## src/rtl/idex_stage.sv

```systemverilog
// rtl/idex_stage.sv - ID/EX pipeline register with load-use hazard detection
// Bubbles on a load-use hazard or flush, keeps halt sticky, and counts hazard bubbles with saturation.
module idex_stage #(
  parameter int DW   = 32,
  parameter int RW   = 5,
  parameter int CNTW = 16
) (
  input  logic            CLK,
  input  logic            RST,
  input  logic            pipe_en,
  input  logic            flush,
  input  logic            id_valid,
  input  logic [RW-1:0]   id_rs,
  input  logic [RW-1:0]   id_rt,
  input  logic            id_uses_rt,
  input  logic [RW-1:0]   id_wsel,
  input  logic            id_regWr,
  input  logic            id_memRd,
  input  logic            id_memWr,
  input  logic            id_halt,
  input  logic [7:0]      id_ctrl,
  input  logic [DW-1:0]   id_rdat1,
  input  logic [DW-1:0]   id_rdat2,
  input  logic [DW-1:0]   id_imm,
  input  logic [DW-1:0]   id_pc4,
  output logic            idex_valid,
  output logic [RW-1:0]   idex_rs,
  output logic [RW-1:0]   idex_rt,
  output logic [RW-1:0]   idex_wsel,
  output logic            idex_regWr,
  output logic            idex_memRd,
  output logic            idex_memWr,
  output logic            idex_halt,
  output logic [7:0]      idex_ctrl,
  output logic [DW-1:0]   idex_rdat1,
  output logic [DW-1:0]   idex_rdat2,
  output logic [DW-1:0]   idex_imm,
  output logic [DW-1:0]   idex_pc4,
  output logic            lu_stall,
  output logic [CNTW-1:0] bubble_cnt
);

  localparam logic [CNTW-1:0] CNT_ONE = 1;

  // Only a load already in EX can cause a hazard, so one bubble always suffices.
  assign lu_stall = idex_valid & idex_memRd & (idex_wsel != '0) & id_valid &
                    ((idex_wsel == id_rs) | (id_uses_rt & (idex_wsel == id_rt)));

  always_ff @(posedge CLK) begin
    if (RST) begin
      idex_valid <= 1'b0;
      idex_rs    <= '0;
      idex_rt    <= '0;
      idex_wsel  <= '0;
      idex_regWr <= 1'b0;
      idex_memRd <= 1'b0;
      idex_memWr <= 1'b0;
      idex_halt  <= 1'b0;
      idex_ctrl  <= '0;
      idex_rdat1 <= '0;
      idex_rdat2 <= '0;
      idex_imm   <= '0;
      idex_pc4   <= '0;
      bubble_cnt <= '0;
    end else if (pipe_en && !idex_halt) begin
      if (flush || lu_stall) begin
        // Data fields are left as-is; clearing the qualified flags is what makes it a bubble.
        idex_valid <= 1'b0;
        idex_regWr <= 1'b0;
        idex_memRd <= 1'b0;
        idex_memWr <= 1'b0;
        idex_halt  <= 1'b0;
        if (!flush && (bubble_cnt != '1)) begin
          bubble_cnt <= bubble_cnt + CNT_ONE;
        end
      end else begin
        idex_valid <= id_valid;
        idex_rs    <= id_rs;
        idex_rt    <= id_rt;
        idex_wsel  <= id_wsel;
        idex_regWr <= id_valid & id_regWr;
        idex_memRd <= id_valid & id_memRd;
        idex_memWr <= id_valid & id_memWr;
        idex_halt  <= id_valid & id_halt;
        idex_ctrl  <= id_ctrl;
        idex_rdat1 <= id_rdat1;
        idex_rdat2 <= id_rdat2;
        idex_imm   <= id_imm;
        idex_pc4   <= id_pc4;
      end
    end
  end

endmodule

```

## config.mk

```make
export PLATFORM = asap7
export DESIGN_NAME = idex_stage
export DESIGN_NICKNAME = d
export VERILOG_FILES = /design/src/rtl/idex_stage.sv
export SDC_FILE = /design/constraint.sdc
export NUM_CORES = 1
export LEC_CHECK = 0
export BUFFER_PORTS_ARGS = -buffer_cell BUFx2_ASAP7_75t_R
export CAP_MARGIN = 20
export CORE_MARGIN = 0.5
export CORE_UTILIZATION = 40
export CORNER = TC
export DETAILED_ROUTE_END_ITERATION = 12
export MAX_ROUTING_LAYER = M5
export PLACE_DENSITY = 0.66
export SYNTH_ARGS = -nofsm -noshare
export SYNTH_HDL_FRONTEND = slang
export SYNTH_SLANG_ARGS = --single-unit
export TNS_END_PERCENT = 20
```

## constraint.sdc

```tcl
# times in ps, capacitances in fF
create_clock -name CLK -period 680 [get_ports CLK]
set_input_delay 136 -clock CLK [delete_from_list [all_inputs] [get_ports CLK]]
set_output_delay 136 -clock CLK [all_outputs]
set_load 2 [all_outputs]
```

==> results of run 1 <==
critical path: cells and delay by family, from the launching register on:
family | cells | cell delay, ps
compound gates | 2 | 126
simple gates | 2 | 65
buf+inv | 1 | 40
flops | 1 | 74
xor+xnor | 1 | 39
stage by stage:
step	worst slack, ps	power, uW	cells	hold slack, ps	cell area (um2)
after floorplan	209	413	834	57.1	121
after global placement	183	456	1228	60.2	143
after detailed placement	183	456	1228	60.4	143
after CTS	178	723	1260	60.7	150
after global routing	163	739	1260	63.0	150
final	82.3	720	1260	60.4	150
layout make-up:
class | count | area [um2]
timing repair buffer | 342 | 25.7
tap | 128 | 3.73
clock buffer | 19 | 3.92
sequential | 172 | 50.2
fill | 1449 | 149
clock inverter | 13 | 3.18
multi-input combinational | 410 | 55.8
inverter | 176 | 7.70
metal layers:
metal	global-route usage, %	vias to the layer above	part of all wire [%]
M5	3.22	0	4.1
M6	-	0	0
M2	24.1	4538	41
M1	-	3414	-
M4	4.86	152	11
M7	-	-	0
M3	17.3	572	43
cells in the final DEF (no fill, tap or decap):
master and count:
AO32x1 6, OA21x2 3, AND2x2 3, BUFx2 332
AO21x1 12, OR5x1 4, BUFx3 2, CKINVDCx5p33 3
NAND2x2 1, INVx5 1, NOR3x1 1, DFFHQNx1 172
AO21x2 2, INVx1 176, CKINVDCx6p67 2, AND5x1 10
OR3x1 6, BUFx6f 3, BUFx10 20, INVx8 1
BUFx4 1, AOI211x1 1, OR2x2 4, OA31x2 1
BUFx5 1, AND3x1 8, NOR2x1 161, CKINVDCx8 3
XOR2x2 10, OR4x1 6, NAND2x1 7, INVx6 2
OA211x2 1, AND4x1 6, INVx3 1, AOI221x1 151
AND5x2 1, BUFx24 1, BUFx4f 1, AOI21x1 5
cell families after synthesis:
logic type             after synthesis  share of synthesized area [%]
AO/OA/AOI/OAI                      182                           28.2
flip-flops                         172                           41.4
XOR/XNOR                            10                           1.32
AND/OR/NAND/NOR                    218                           16.5
buffers and inverters              252                           12.6
cell usage after synthesis:
cell	number	area [um2]
AND2x2	3	0.262
AND3x1	8	0.700
AND4x1	6	0.612
AND5x1	10	1.17
AND5x2	1	0.292
AO21x1	13	1.14
AO21x2	1	0.102
AO32x1	6	0.700
AOI211x1	1	0.175
AOI21x1	5	0.583
AOI221x1	151	30.8
BUFx12f	10	2.62
BUFx2	59	4.30
BUFx3	7	0.612
DFFHQNx1	172	50.2
INVx1	176	7.70
NAND2x1	7	0.612
NAND2x2	1	0.146
NOR2x1	161	14.1
NOR3x1	1	0.160
OA211x2	1	0.117
OA21x2	3	0.306
OA31x2	1	0.219
OR2x2	4	0.350
OR3x1	6	0.525
OR4x1	6	0.612
OR5x1	4	0.467
XOR2x2	10	1.60
worst paths after layout:
path	slack (ps)	cells past startpoint	endpoint	from
hold reg to reg	60	1	bubble_cnt[0]	bubble_cnt[0]
hold / removal	60	1	bubble_cnt[0]	bubble_cnt[0]
setup reg to reg	82	6	idex_ctrl[5]	idex_wsel[2]
setup / recovery	82	6	idex_ctrl[5]	idex_wsel[2]
sequential cells by signal, summed over array words and instances, names as in the netlist, 8 cells and up:
register    flops
idex_rdat2     32
idex_imm       32
idex_rdat1     32
idex_ctrl       8
bubble_cnt     16
idex_pc4       32
power groups by stage:
stage	clock, uW	combinational (uW)	sequential, uW
4_1_cts	277	110	336
3_3_place_gp	0	110	346
5_1_grt	287	116	336
3_5_place_dp	0	110	346
2_1_floorplan	0	69.3	344
6_report	274	110	336
==> flow_metrics.tcl, run 1 <==
set metrics [dict create \
    power.density_mw_per_mm2 4790 \
    setup_violations 0 \
    cp_slowest_cell "AOI221x1" \
    worst_pin_slew_ps 686 \
    max_stage_delay_ps 75 \
    wl_m4_um 316 \
    drv_slew 175 \
    final-hold-violation-count 0 \
    n_antenna_cell 0 \
    grt_pass1_vias 8264 \
    chipHeight_um 18.4 \
    wire_per_inst_um 2.22 \
    core_um2 300 \
    synth_cells 834 \
    fin_crit_ps 598 \
    die-area_um2 339 \
    num_io_pins 334 \
    post-cts-setup-buffers 0 \
    syn_avg_cell_area_um2 0.145 \
    remaining_drc_errors 0 \
    crit_type "reg2reg" \
    cts_tree "built" \
    grt_max_degree 154 \
    synth_warnings 1 \
    crit_chain "XOR2x2 -> AND5x2 -> AO21x2 -> NAND2x2 -> BUFx10 -> AOI221x1" \
    ctsResizeCount 0 \
    initial_utilization_pct 40.4 \
    cp_max_fo 153 \
    p_comb_share_pct 15.3 \
    htreeDepth 4 \
    drt_pass1_iterations 4 \
    gp_congestion 0.631 \
    fmax_mhz 1670 \
    internal-power_uw 506 \
    ys_types 28 \
    insertion_delay_ps 85 \
    fin_setup_tns_ps 0 \
    drv_cap 0 \
    grt_pass1_wl_mm 4.35 \
    finClkSkew_ps 6.41 \
    drt_wl_total_mm 2.80 \
    cts.sinks 172 \
    switching_share_pct 29.6 \
    track_usage_pct 13.0 \
    violations "max-slew violations" \
    root_buffer "BUFx4" \
    hold_path_class "reg2reg" \
    p_clk_share_pct 38.0 \
    cts_hold_buf 0 \
    ys_ff_latch 172 \
    ant_nets 0 \
    io_buffers 333 \
    final_nets 1280 \
    power_leakage_uw 0.114 \
    vias 8676 \
    power.switching_uw 213 \
    grt_overflow 0 \
    fin_crit_sh_pct 87.9 \
    rows 64 \
    first_iter_violations 175 \
    path_clk_slew_ps 19 \
    p_seq_share_pct 46.6 \
    rsz0062_at_grt "false" \
    cts_inserted_buffers 17 \
    final_util_pct 50.1 \
    relSlewSlack_pct -114 \
    clk_path_buf_depth 2 \
    crit_required_ps 746 \
    status "complete, but fails checks" \
    mappedNetlistArea_um2 121 \
    dieWidth_um 18.4 \
    syn-num-nets 995 \
    critPathCaptureType "flip-flop" \
    hpwl_mm 1.87 \
    cp.arrival_ps 663 \
    ys_seq_area_share_pct 41.4 \
    ir_drop_v 0.00168 \
    synthToLayoutAreaGrowth_pct 24.0 \
    wl_m3_mm 1.21 \
    crit_path_start_kind "flip-flop" \
    m2Wirelength_mm 1.16 \
    drive_above_1_share_pct 35.3 \
    via_per_inst 6.89 \
]
No activity file was read; power rests on OpenSTA's default activity.
==> inputs of run 2 (changes only) <==
--- a/config.mk
+++ b/config.mk
@@ -11,6 +11,7 @@
 export CORE_UTILIZATION = 40
 export CORNER = TC
 export DETAILED_ROUTE_END_ITERATION = 12
+export HOLD_SLACK_MARGIN = 3.0
 export MAX_ROUTING_LAYER = M5
 export PLACE_DENSITY = 0.66
 export SYNTH_ARGS = -nofsm -noshare
==> constraint.sdc (replaced) <==
# times in ps, capacitances in fF
create_clock -name CLK -period 660 [get_ports CLK]
set_input_delay 132 -clock CLK [delete_from_list [all_inputs] [get_ports CLK]]
set_output_delay 132 -clock CLK [all_outputs]
set_load 2 [all_outputs]
==> flow_metrics.tcl, run 2 (synthesis results as in run 1) <==
set metrics [dict create \
    synthToLayoutAreaGrowth_pct 24.1 \
    hold_path_class "reg2reg" \
    final_cell_mix "BUFx2, INVx1, DFFHQNx1" \
    cp.arrival_ps 582 \
    grt_pass1_wl_mm 4.35 \
    ctsResizeCount 0 \
    cp_slowest_cell "BUFx24" \
    worst_pin_slew_ps 257 \
    gp_congestion 0.626 \
    die-area_um2 339 \
    core_um2 300 \
    fin_crit_sh_pct 78.5 \
    drive_above_1_share_pct 35.3 \
    track_usage_pct 12.9 \
    grt_pass1_vias 8318 \
    cts_hold_buf 0 \
    placed_cell_area_um2 143 \
    chipHeight_um 18.4 \
    finClkSkew_ps 5.83 \
    crit_type "reg2reg" \
    htreeDepth 4 \
    power_uw 772 \
    relSlewSlack_pct 19.8 \
    n_antenna_cell 0 \
    insertion_delay_ps 85 \
    clk_path_buf_depth 2 \
    fin_ws_ps 142 \
    drv_slew 0 \
    fin_crit_ps 518 \
    vias 8734 \
    post-cts-setup-buffers 0 \
    num_io_pins 334 \
    place_ws_ps 165 \
    max_stage_delay_ps 74 \
    fin_hold_ws_ps 60.9 \
    fin_setup_tns_ps 0 \
    final.fill_count 1504 \
    via_per_inst 6.94 \
    power_leakage_uw 0.117 \
    grt_max_degree 154 \
    power.density_mw_per_mm2 5130 \
    setup_violations 0 \
    rsz0062_at_grt "false" \
    first_iter_violations 192 \
    ant_nets 0 \
    initial_utilization_pct 40.4 \
    cp_top_family "buffers and inverters" \
    root_buffer "BUFx4" \
    hpwl_mm 1.86 \
    ir_drop_v 0.00216 \
    grt_overflow 0 \
    cts_tree "built" \
    fmax_mhz 1930 \
    rows 64 \
    final_nets 1279 \
    remaining_drc_errors 0 \
    crit_path_start_kind "flip-flop" \
    cts.sinks 172 \
    drt_pass1_iterations 3 \
    critPathCaptureType "flip-flop" \
    dieWidth_um 18.4 \
    path_clk_slew_ps 18 \
    crit_chain "XOR2x2 -> AND5x2 -> AO21x2 -> NAND2x2 -> BUFx10 -> BUFx24 -> AOI221x1" \
    io_buffers 333 \
    status "complete, no violations" \
    cp_max_fo 83 \
    final_common_cell "BUFx2" \
    wire_per_inst_um 2.22 \
    crit_required_ps 724 \
    design_area_um2 150 \
    cts_inserted_buffers 17 \
    final-hold-violation-count 0 \
    drv_cap 0 \
    critPathBufInv 2 \
    drt_wl_total_mm 2.79 \
]
==> run 2: path summary, 6_finish.rpt <==
path                  start             end  slack, ps  cells past startpoint
max reg2reg    idex_wsel[2]  idex_rdat1[27]        142                      7
min reg2reg  idex_rdat1[22]  idex_rdat1[22]         61                      1
min          idex_rdat1[22]  idex_rdat1[22]         61                      1
max            idex_wsel[2]  idex_rdat1[27]        142                      7
==> run 2: through the flow <==
| step | util, % | std cells |
|---|---|---|
| floorplan | - | 834 |
| detailed placement | 47.7 | 1226 |
| global route | 50.2 | 1259 |
| CTS | 50.1 | 1258 |
| global placement | 47.7 | 1226 |
| finish | 50.2 | 1259 |
==> run 2: where the power goes <==
part | internal, uW | switching, uW | leakage (uW)
clock | 180 | 132 | 0.00937
sequential | 332 | 14.0 | 0.0386
combinational | 50.1 | 62.8 | 0.0691
==> run 2: layer usage <==
layer | GRT usage (%) | vias up | routed length [um]
M1 | - | 3412 | -
M2 | 24.0 | 4574 | 1160
M3 | 17.0 | 593 | 1180
M4 | 5.14 | 155 | 337
M5 | 3.05 | 0 | 113
M6 | - | 0 | 0
M7 | - | - | 0
==> run 2: area by class of cell <==
cell class | count | area [um2] | area share, %
tap | 128 | 3.73 | 2.48
sequential | 172 | 50.2 | 33.4
clock inverter | 8 | 1.56 | 1.04
clock buffer | 24 | 5.38 | 3.58
timing repair buffer | 341 | 26.1 | 17.3
inverter | 176 | 7.70 | 5.12
multi-input combinational | 410 | 55.8 | 37.1
